[config.mk]
export PLATFORM = asap7
export DESIGN_NAME = shift_sequencer
export DESIGN_NICKNAME = d
export VERILOG_FILES = /design/src/rtl/shift_sequencer.sv
export SDC_FILE = /design/constraint.sdc
export NUM_CORES = 1
export LEC_CHECK = 0
export BUFFER_PORTS_ARGS = -buffer_cell BUFx2_ASAP7_75t_R
export CAP_MARGIN = 20
export CORE_MARGIN = 1
export CORE_UTILIZATION = 56
export CORNER = BC
export CTS_CLUSTER_DIAMETER = 15
export DETAILED_ROUTE_END_ITERATION = 10
export GPL_ROUTABILITY_DRIVEN = 0
export PLACE_DENSITY_LB_ADDON = 0.05
export REMOVE_ABC_BUFFERS = 1
export SYNTH_ARGS = -nofsm -noshare
export SYNTH_HDL_FRONTEND = slang
export SYNTH_SLANG_ARGS = --single-unit
[constraint.sdc]
# times in ps, capacitances in fF
create_clock -name clk -period 245 [get_ports clk]
set_clock_uncertainty 5 [all_clocks]
set_input_delay 24.5 -clock clk [delete_from_list [all_inputs] [get_ports clk]]
set_output_delay 24.5 -clock clk [all_outputs]
set_load 1 [all_outputs]
[src/rtl/shift_sequencer.sv]
// rtl/shift_sequencer.sv - command-driven counted shift burst controller with owned shift register
// Optional feature macro: SHIFT_SEQUENCER_ROTATE_EN (adds cmd_rotate, rotate instead of serial fill)
`timescale 1ns/1ps
module shift_sequencer #(
  parameter int WIDTH = 8,
  parameter int CNT_W = 4
) (
  input  logic             clk,
  input  logic             rst,
  input  logic             cmd_valid,
  output logic             cmd_ready,
  input  logic             cmd_dir,
  input  logic             cmd_load,
  input  logic [WIDTH-1:0] cmd_data,
  input  logic [CNT_W-1:0] cmd_count,
`ifdef SHIFT_SEQUENCER_ROTATE_EN
  input  logic             cmd_rotate,
`endif
  input  logic             hold,
  input  logic             serial_in,
  output logic             serial_out,
  output logic [WIDTH-1:0] q,
  output logic             busy,
  output logic             done
);

  typedef enum logic [1:0] {IDLE, SHIFT, DONE} state_t;

  state_t           state, state_next;
  logic [CNT_W-1:0] remaining;
  logic             dir_r;
  logic             accept;
  logic             shift_en;
  logic             fill_left;
  logic             fill_right;

`ifdef SHIFT_SEQUENCER_ROTATE_EN
  logic rot_r;

  // Rotate mode recirculates the exiting bit instead of taking serial_in.
  assign fill_left  = rot_r ? q[WIDTH-1] : serial_in;
  assign fill_right = rot_r ? q[0]       : serial_in;

  // Rotate flag is captured with the rest of the command.
  always_ff @(posedge clk) begin
    if (rst)         rot_r <= 1'b0;
    else if (accept) rot_r <= cmd_rotate;
  end
`else
  assign fill_left  = serial_in;
  assign fill_right = serial_in;
`endif

  // Exiting end follows the latched direction, so it is the bit lost at the next shift.
  assign serial_out = dir_r ? q[WIDTH-1] : q[0];

  // State register.
  always_ff @(posedge clk) begin
    if (rst) state <= IDLE;
    else     state <= state_next;
  end

  // Next-state and handshake/status decode.
  always_comb begin
    state_next = state;
    cmd_ready  = 1'b0;
    busy       = 1'b0;
    done       = 1'b0;
    accept     = 1'b0;
    shift_en   = 1'b0;
    case (state)
      IDLE: begin
        cmd_ready = 1'b1;
        if (cmd_valid) begin
          accept     = 1'b1;
          state_next = (cmd_count == '0) ? DONE : SHIFT;
        end
      end
      SHIFT: begin
        busy = 1'b1;
        if (!hold) begin
          shift_en = 1'b1;
          if (remaining == CNT_W'(1)) state_next = DONE;
        end
      end
      DONE: begin
        busy       = 1'b1;
        done       = 1'b1;
        state_next = IDLE;
      end
      default: state_next = IDLE;
    endcase
  end

  // Datapath: command capture on accept, one shift per unheld SHIFT cycle.
  always_ff @(posedge clk) begin
    if (rst) begin
      q         <= '0;
      remaining <= '0;
      dir_r     <= 1'b0;
    end else if (accept) begin
      dir_r     <= cmd_dir;
      remaining <= cmd_count;
      if (cmd_load) q <= cmd_data;
    end else if (shift_en) begin
      remaining <= remaining - CNT_W'(1);
      if (dir_r) q <= {q[WIDTH-2:0], fill_left};
      else       q <= {fill_right, q[WIDTH-1:1]};
    end
  end

endmodule

==> results of run 1 <==
## worst max-delay path, cell delays in order, from the launching register on
cell and delay, ps:
DFFHQNx1 74, NAND3x1 38, OA211x2 41, AO21x1 16, OA211x2 22
## cells in the final DEF (no fill, tap or decap)
cell	n
AO21x1	6
DFFHQNx1	15
AOI22x1	1
AND5x1	1
BUFx2	35
OR4x1	3
AO221x1	2
OR3x1	3
OAI21x1	1
NAND2x1	15
OR2x2	3
AND3x1	8
OA21x2	4
NOR2x1	4
AND2x2	4
INVx1	15
NOR2x2	1
OA211x2	14
OAI22x1	1
AO32x1	4
XOR2x2	1
XNOR2x2	1
NAND3x1	1
AND4x1	1
AOI21x1	2
## state kept, by name, summed over array words and instances (netlist names)
signal / cells
q: 8
state: 2
dir_r: 1
remaining: 4
## final timing paths
check	slack, ps	startpoint	cells after the start	to
worst min register to register	45	remaining[2]$_SDFFE_PP0P_	2	remaining[2]$_SDFFE_PP0P_
worst min-delay path	1	cmd_count[2]	3	remaining[2]$_SDFFE_PP0P_
worst max register to register	48	state[0]$_SDFFE_PP0P_	4	q[6]$_SDFFE_PP0P_
worst max-delay path	48	state[0]$_SDFFE_PP0P_	4	q[6]$_SDFFE_PP0P_
## Yosys cell counts
master	instances	share of area, %
DFFHQNx1	15	30
INVx1	15	4.5
NAND2x1	15	9.1
OA211x2	14	11
AND3x1	8	4.8
AO21x1	6	3.6
AND2x2	4	2.4
AO32x1	4	3.2
BUFx6f	4	4.0
NOR2x1	4	2.4
OA21x2	4	2.8
BUFx2	3	1.5
BUFx3	3	1.8
OR2x2	3	1.8
OR3x1	3	1.8
OR4x1	3	2.1
AO221x1	2	2.0
AOI21x1	2	1.6
AND4x1	1	0.71
AND5x1	1	0.81
AOI22x1	1	1.0
NAND3x1	1	1.1
NOR2x2	1	1.0
OAI21x1	1	0.81
OAI22x1	1	1.0
XNOR2x2	1	1.1
XOR2x2	1	1.1
## logic make-up after synthesis
logic type	share of synthesized area, %
AOI/OAI and AO/OA	27.4
and+or+nand+nor	28.2
DFF	30.3
xor gates and xnor gates	2.22
buffers and inverters	11.9
## power by group
| group | switching (mW) | internal [mW] |
|---|---|---|
| Combinational | 0.0369 | 0.0510 |
| Clock | 0.0309 | 0.0218 |
| Sequential | 0.0164 | 0.106 |
| Total | 0.0841 | 0.178 |
## cell type report
type	count	share of cell area, %
multi-input cells	81	49.2
flip-flops and latches	15	25.8
repair buffers	31	13.3
well taps	36	6.18
inverters	15	3.86
clock buffers	4	1.72
## metal layers
layer,vias up,share of wire (%),track usage (%),wire [µm]
M1,473,-,-,-
M2,644,38,16.9,111
M3,90,45,13.0,132
M4,22,10,3.92,30
M5,0,5.8,3.41,17
M6,0,0,0,0
M7,-,0,0,0
## what timing repair did
item | in CTS | in global routing
gates resized for setup | 0 | 0
endpoints found under the setup margin | 0 | 0
hold endpoints to repair | 1 | 0
setup buffers | 0 | 0
hold buffers | 1 | 0
==> metrics.cfg, run 1 <==
[grt]
grt-ovfl-total = 0
grt_pass1_vias = 1148
grt_max_degree = 19
track_usage_pct = 7.51
grt_pass1_wl_um = 480

[synth]
ys_ff_latch = 15
syn_avg_cell_area_um2 = 0.119
synth_area_um2 = 14.4
syn-instance-count = 121
ys_types = 27
seq_area_frac_synth_pct = 30.3
yosysWarnings = 1

[worst_setup_path]
crit_arrival_ps = 224
critPathKind = reg2reg
critical_path_required_ps = 272
worst_setup_path_end_kind = flop
crit_fanout = 12
cp-start-kind = flop

[drt]
drc = 0
vias = 1229
drt_iter0_markers = 39
routed_wl_um = 291
vias_per_cell = 6.75
wl_per_cell_um = 1.60
drt-pass1-iter-count = 2
drt.antenna.violating_nets = 0

[sta]
max_freq_mhz = 5070
finalSetupViolations = 0
layout_min_cycle_time_ps = 197
hold_viol = 0
worst_slack_ps = 47.8
hold_ws_ps = 0.982
slew_headroom_pct = 66.1
slew_violations = 0
rsz0062_at_grt = no
fin_crit_sh_pct = 80.5
finalSetupTns_ps = 0
tightest_slew_ps = 108

[final_layout]
stdcell_area_um2 = 17.0
drive_gt1_share_pct = 43.2
final_util_pct = 69.6
seqCellArea_um2 = 4.37
fillers = 143
fin_cells = 182
num_antenna_cells = 0
area_growth_pct = 17.6
multi_input_area_um2 = 8.35
finalNetCount = 166

[power]
leakage_nw = 10.0
ir_drop_v = 0.00552
powerDensity_nw_per_um2 = 15500
power.total_mw = 0.262

[placed_design]
dpl_cell_area_um2 = 16.6
dp_hpwl_um = 220
dp.cells = 177
io_buffers = 30
dpl_worst_slack_ps = 44.0

[hold_path]
hold_class = in2reg

[cts]
clk_latency_ps = 32
cts_inserted_buffers = 3
cts_root_buf = BUFx2
cts_buffer_depth = 2
clk_pin_slew_worst_paths_ps = 20
cts_tree = done
h-tree-depth = 1
cts_num_sinks = 15

[floorplan]
die_w_um = 7.08
die-area_um2 = 50.1
core_um2 = 24.4
rows = 18
initial_utilization_pct = 59.2
io_pins = 31
die_y_um = 7.08

[status]
status = finished clean

[job]
drv_cap = 0

No activity file was read; power rests on OpenSTA's default activity.
==> run 2: changes to the inputs <==
--- a/config.mk
+++ b/config.mk
@@ -8,7 +8,7 @@
 export BUFFER_PORTS_ARGS = -buffer_cell BUFx2_ASAP7_75t_R
 export CAP_MARGIN = 20
 export CORE_MARGIN = 1
-export CORE_UTILIZATION = 56
+export CORE_UTILIZATION = 52
 export CORNER = BC
 export CTS_CLUSTER_DIAMETER = 15
 export DETAILED_ROUTE_END_ITERATION = 10
==> constraint.sdc (replaced) <==
# times in ps, capacitances in fF
create_clock -name clk -period 200 [get_ports clk]
set_clock_uncertainty 5 [all_clocks]
set_input_delay 20 -clock clk [delete_from_list [all_inputs] [get_ports clk]]
set_output_delay 20 -clock clk [all_outputs]
set_load 1 [all_outputs]
==> run 2 against run 1 <==
Flip-flop and latch count is the same. First-iteration DRC count shrank 7.7%. Highest routed layer unchanged. Combinational power grew 31%. Die area grew 5.5%. Via count shrank 7.0%. Cell area grew 2.8%. Sequential power grew 18%. Non-clock buffer count grew 5.
==> metrics.cfg, run 2 (synthesis results as in run 1) <==
[cts]
cts_setup_buffers = 0  ; unchanged
clk_latency_ps = 32  ; about the same
cts_root_buf = BUFx2
h-tree-depth = 1  ; unchanged
cts.repair.resized = 0  ; unchanged
ctsHoldBuffers = 2  ; +1
cts_tree = done
cts_num_sinks = 15  ; unchanged
cts_buffer_depth = 2  ; unchanged
cts_inserted_buffers = 3  ; unchanged
clk_pin_slew_worst_paths_ps = 21  ; about the same

[final_layout]
final_common_cell = BUFx2
final_util_pct = 65.0  ; -4.6 points
top_regs = q x8, remaining x4, state x2
stdcell_area_um2 = 17.5  ; +2.8%
fillers = 168  ; +17%
final_cell_mix = 36 x BUFx2, 15 x INVx1, 15 x NAND2x1, 15 x DFFHQNx1, 14 x OA211x2
drive_gt1_share_pct = 45.0  ; +1.9 points
regMostFlops = q
finalNetCount = 171  ; +3.0%
area_growth_pct = 20.9
largest_reg_flops = 8  ; unchanged
num_antenna_cells = 0  ; unchanged

[worst_setup_path]
rrSetupSlack_ps = 30  ; -18 ps
crit_arrival_ps = 154  ; -70 ps
cp-start-kind = flop
critical_path_required_ps = 175  ; -97 ps
crit_fanout = 7  ; -5
ff2ff_path_depth = 4  ; unchanged
critPathKind = reg2out
worstReg2RegEnd = q[5]$_SDFFE_PP0P_
worst_setup_path_end_kind = primary output
r2r_start = state[0]$_SDFFE_PP0P_

[drt]
drt-pass1-iter-count = 3  ; +1
drt_iter0_markers = 36  ; -7.7%
wl_per_cell_um = 1.51  ; -5.7%
vias_per_cell = 6.05  ; -10%
drc = 0  ; unchanged
drt.antenna.violating_nets = 0  ; unchanged
vias = 1143  ; -7.0%
routed_wl_um = 285  ; -2.1%

[sta]
finalSetupTns_ps = 0  ; unchanged
finalSetupViolations = 0  ; unchanged
hold_viol = 0  ; unchanged
tightest_slew_ps = 88.4  ; -20.0 ps
slew_headroom_pct = 72.4  ; +6.3 points
max_freq_mhz = 5590
rsz0062_at_grt = no
layout_min_cycle_time_ps = 179
worst_slack_ps = 21.2  ; -26.6 ps
fin_crit_sh_pct = 89.4
slew_violations = 0  ; unchanged

[grt]
grt-ovfl-total = 0  ; unchanged
track_usage_pct = 7.17  ; -0.34 points
grt_pass1_vias = 1199  ; +4.4%
grt_max_degree = 16  ; -3
grt_pass1_wl_um = 485  ; +1.0%

[power]
power.total_mw = 0.324  ; +23%
leakage_nw = 10.5  ; +5.0%
ir_drop_v = 0.00756  ; +37%
powerDensity_nw_per_um2 = 18500  ; +20%

[floorplan]
die-area_um2 = 52.9  ; +5.5%
die_w_um = 7.27  ; +2.7%
rows = 19  ; +1
io_pins = 31  ; unchanged
die_y_um = 7.27  ; +2.7%
initial_utilization_pct = 53.8  ; -5.4 points
core_um2 = 26.9  ; +10%

[placed_design]
dpl_worst_slack_ps = 24.1  ; -19.9 ps
dp_hpwl_um = 221  ; +0.64%
dpl_cell_area_um2 = 17.0  ; +2.5%
io_buffers = 30  ; unchanged

[hold_path]
min_path_cells = 3  ; unchanged
hold_path_end = remaining[1]$_SDFFE_PP0P_
min-delay-start = cmd_count[1]
hold_class = in2reg

[status]
status = finished clean

[job]
drv_cap = 0  ; unchanged

run 2: cell count changes in the layout (fill, tap and decap cells not counted), sizes merged:
cell,change
BUF,+5
run 2: final cells by class:
cell class,count,area [µm²],area share (%)
inverters,15,0.656,3.76
repair buffers,36,2.68,15.4
flip-flops and latches,15,4.37,25.0
clock buffers,4,0.292,1.67
multi-input cells,81,8.35,47.8
well taps,38,1.11,6.34
run 2: worst max-delay path, cell delays in order, from the launching register on:
cell and delay (ps):
DFFHQNx1 57, BUFx3 27, XOR2x2 25, BUFx2 13
run 2: report_power, final:
| part | internal, mW | switching, mW | total (mW) |
|---|---|---|---|
| clock network | 0.0267 | 0.0381 | 0.0649 |
| registers | 0.129 | 0.0143 | 0.144 |
| logic | 0.0649 | 0.0505 | 0.115 |
| total | 0.221 | 0.103 | 0.324 |
run 2: worst max-delay path by stage:
stage	startpoint	to	slack, ps
after global routing	state[0]$_SDFFE_PP0P_	busy	17
after CTS	state[0]$_SDFFE_PP0P_	busy	21
after detailed placement	state[0]$_SDFFE_PP0P_	q[3]$_SDFFE_PP0P_	24
after floorplan	state[0]$_SDFFE_PP0P_	q[1]$_SDFFE_PP0P_	15
after global placement	state[0]$_SDFFE_PP0P_	q[5]$_SDFFE_PP0P_	26
final	state[0]$_SDFFE_PP0P_	busy	21
run 2: routing by layer:
layer	GRT usage (%)	part of all wire (%)	vias up	routed length [µm]
M3	15.1	51	63	145
M1	-	-	483	-
M2	14.7	35	578	101
M5	2.41	4.6	0	13
M6	0	0	0	0
M4	2.68	8.8	19	25
M7	0	0	-	0
run 2: metrics by stage:
step / hold WS [ps] / std cells
after floorplan: 9.73 / 111
after global placement: 28.6 / 183
after detailed placement: 29.1 / 183
after CTS: 7.80 / 189
after global routing: 7.63 / 189
final: 7.98 / 189
==> run 3: changes to the inputs <==
--- a/config.mk
+++ b/config.mk
@@ -13,6 +13,7 @@
 export CTS_CLUSTER_DIAMETER = 15
 export DETAILED_ROUTE_END_ITERATION = 10
 export GPL_ROUTABILITY_DRIVEN = 0
+export GPL_TIMING_DRIVEN = 0
 export PLACE_DENSITY_LB_ADDON = 0.05
 export REMOVE_ABC_BUFFERS = 1
 export SYNTH_ARGS = -nofsm -noshare
==> run 3 against run 2 <==
Register-to-register slack got worse by 12 ps. Critical endpoint is now serial_out. Flip-flop and latch count unchanged. Global-route usage decreased by 0.18 points. Via count increased by 3.9%. Critical path depth unchanged. Combinational power decreased by 6%. Worst setup slack got worse by 7.9 ps. Sequential power increased by 3%. First-iteration DRC count decreased by 44%. Wire length increased by 1.4%. Hold slack got worse by 0.39 ps. Cell count decreased by 2.1%.
==> metrics.cfg, run 3 (synthesis results as in run 1) <==
[power]
ir_drop_v = 0.00704  ; -6.9%
powerDensity_nw_per_um2 = 18800  ; +1.1%
leakage_nw = 10.1  ; -3.9%

[placed_design]
dp_hpwl_um = 212  ; -4.1%
dpl_cell_area_um2 = 16.7  ; -2.1%
dp.cells = 179  ; -2.2%
io_buffers = 30  ; unchanged
dpl_worst_slack_ps = -1.82  ; -25.9 ps

[worst_setup_path]
worstReg2RegEnd = q[2]$_SDFFE_PP0P_
cp_slowest_stage_delay_ps = 79  ; +22 ps
crit_arrival_ps = 162  ; +8 ps
ff2ff_path_depth = 4  ; unchanged
cp-start-kind = flop
crit_fanout = 18  ; +11
path_cells = NAND2x1 -> OA21x2 -> BUFx2
worst_setup_path_end_kind = primary output
r2r_start = state[1]$_SDFFE_PP0P_
critPathKind = reg2out
slowest_stage = DFFHQNx1
rrSetupSlack_ps = 18  ; -12 ps
critical_path_required_ps = 175  ; about the same

[drt]
wl_per_cell_um = 1.56  ; +3.6%
vias_per_cell = 6.42  ; +6.2%
drc = 0  ; unchanged
routed_wl_um = 289  ; +1.4%
wl_m4_um = 27  ; +8.0%
wl_m2_um = 102  ; +0.99%
drt-pass1-iter-count = 2  ; -1
drt_iter0_markers = 20  ; -44%
vias = 1188  ; +3.9%
route.m3.wl_um = 141  ; -2.8%
top_layer = M5
drt.antenna.violating_nets = 0  ; unchanged

[final_layout]
final_cell_mix = 36 x BUFx2, 15 x INVx1, 15 x NAND2x1
area_growth_pct = 18.6
finalNetCount = 167  ; -2.3%
fin_cells = 185  ; -2.1%
top_regs = q x8, remaining x4, state x2
fillers = 162  ; -3.6%
stdcell_area_um2 = 17.1  ; -1.9%
largest_reg_flops = 8  ; unchanged
regMostFlops = q
final_util_pct = 63.8  ; -1.2 points
num_antenna_cells = 0  ; unchanged
drive_gt1_share_pct = 44.2  ; -0.82 points
final_common_cell = BUFx2

[grt]
grt_max_degree = 19  ; +3
track_usage_pct = 6.99  ; -0.18 points
grt-ovfl-total = 0  ; unchanged
grt_pass1_wl_um = 463  ; -4.5%
grt_pass1_vias = 1148  ; -4.3%

[sta]
hold_ws_ps = 7.59  ; -0.387 ps
layout_min_cycle_time_ps = 187  ; +7.93 ps
fin_crit_sh_pct = 93.4  ; +4.0 points
hold_viol = 0  ; unchanged
worst_slack_ps = 13.3  ; -7.93 ps
slew_headroom_pct = 66.7  ; -5.7 points
max_freq_mhz = 5360  ; -4.2%
finalSetupViolations = 0  ; unchanged
rsz0062_at_grt = no
slew_violations = 0  ; unchanged
tightest_slew_ps = 107  ; +18.2 ps

[job]
drv_cap = 0  ; unchanged

[hold_path]
hold_path_end = remaining[1]$_SDFFE_PP0P_
hold_class = in2reg
min-delay-start = cmd_count[1]
min_path_cells = 3  ; unchanged

[cts]
clk_pin_slew_worst_paths_ps = 20  ; about the same
cts_setup_buffers = 0  ; unchanged
cts_root_buf = BUFx2
cts_num_sinks = 15  ; unchanged
h-tree-depth = 1  ; unchanged
cts_inserted_buffers = 3  ; unchanged
clk_latency_ps = 32  ; about the same
cts_buffer_depth = 2  ; unchanged
cts_tree = done

[floorplan]
rows = 19  ; unchanged
die_y_um = 7.27  ; unchanged
core_um2 = 26.9  ; unchanged
die_w_um = 7.27  ; unchanged
initial_utilization_pct = 53.8  ; unchanged
die-area_um2 = 52.9  ; unchanged
io_pins = 31  ; unchanged

[status]
status = finished clean

==> run 3: changes by cell type in the layout (fill, tap and decap cells not counted) <==
cell      before  now
DFFHQNx1      15   14
BUFx3          4    0
DFFHQNx2       0    1
==> run 3: area by class of cell <==
cell class	count	area [µm²]	share of cell area, %
multi-input cells	81	8.35	48.8
flip-flops and latches	15	4.39	25.6
repair buffers	32	2.33	13.6
well taps	38	1.11	6.47
inverters	15	0.656	3.83
clock buffers	4	0.292	1.70
==> run 3: worst max-delay path by stage <==
stage / start / end / slack, ps / cells after the start
6_report: dir_r$_SDFFE_PP0P_ / serial_out / 13 / 3
3_3_place_gp: state[0]$_SDFFE_PP0P_ / q[5]$_SDFFE_PP0P_ / -1 / 4
5_1_grt: dir_r$_SDFFE_PP0P_ / serial_out / 6 / 3
4_1_cts: state[0]$_SDFFE_PP0P_ / q[2]$_SDFFE_PP0P_ / 3 / 4
2_1_floorplan: state[0]$_SDFFE_PP0P_ / q[1]$_SDFFE_PP0P_ / 15 / 4
3_5_place_dp: state[0]$_SDFFE_PP0P_ / q[5]$_SDFFE_PP0P_ / -2 / 4
==> run 3: repair_timing <==
item | 4_1_cts | 5_1_grt
resized for setup | 0 | 1
setup endpoints to repair | 0 | 5
hold endpoints to repair | 1 | 0
hold buffers | 2 | 0
==> run 3: where the power goes <==
part	internal [mW]	total [mW]	switching, mW
Sequential	0.130	0.149	0.0198
Clock	0.0267	0.0642	0.0375
Combinational	0.0629	0.108	0.0449
==> run 3: stage by stage <==
step | setup TNS (ps) | power (mW)
global placement | -5.58 | 0.259
detailed placement | -7.27 | 0.260
floorplan | 0 | 0.231
finish | 0 | 0.321
global route | 0 | 0.331
CTS | 0 | 0.322
==> run 3: critical path, delay by kind of cell, from the launching register on <==
family,cells,cell delay (ps)
AO/OA/AOI/OAI,1,18
buffers and inverters,1,13
AND/OR/NAND/NOR,1,19
flip-flops,1,79
==> run 3: per-layer routing <==
layer | up-vias | track usage, %
M1 | 475 | -
M2 | 626 | 14.0
M3 | 66 | 14.1
M4 | 21 | 3.49
M5 | 0 | 2.74
M6 | 0 | 0
M7 | - | 0
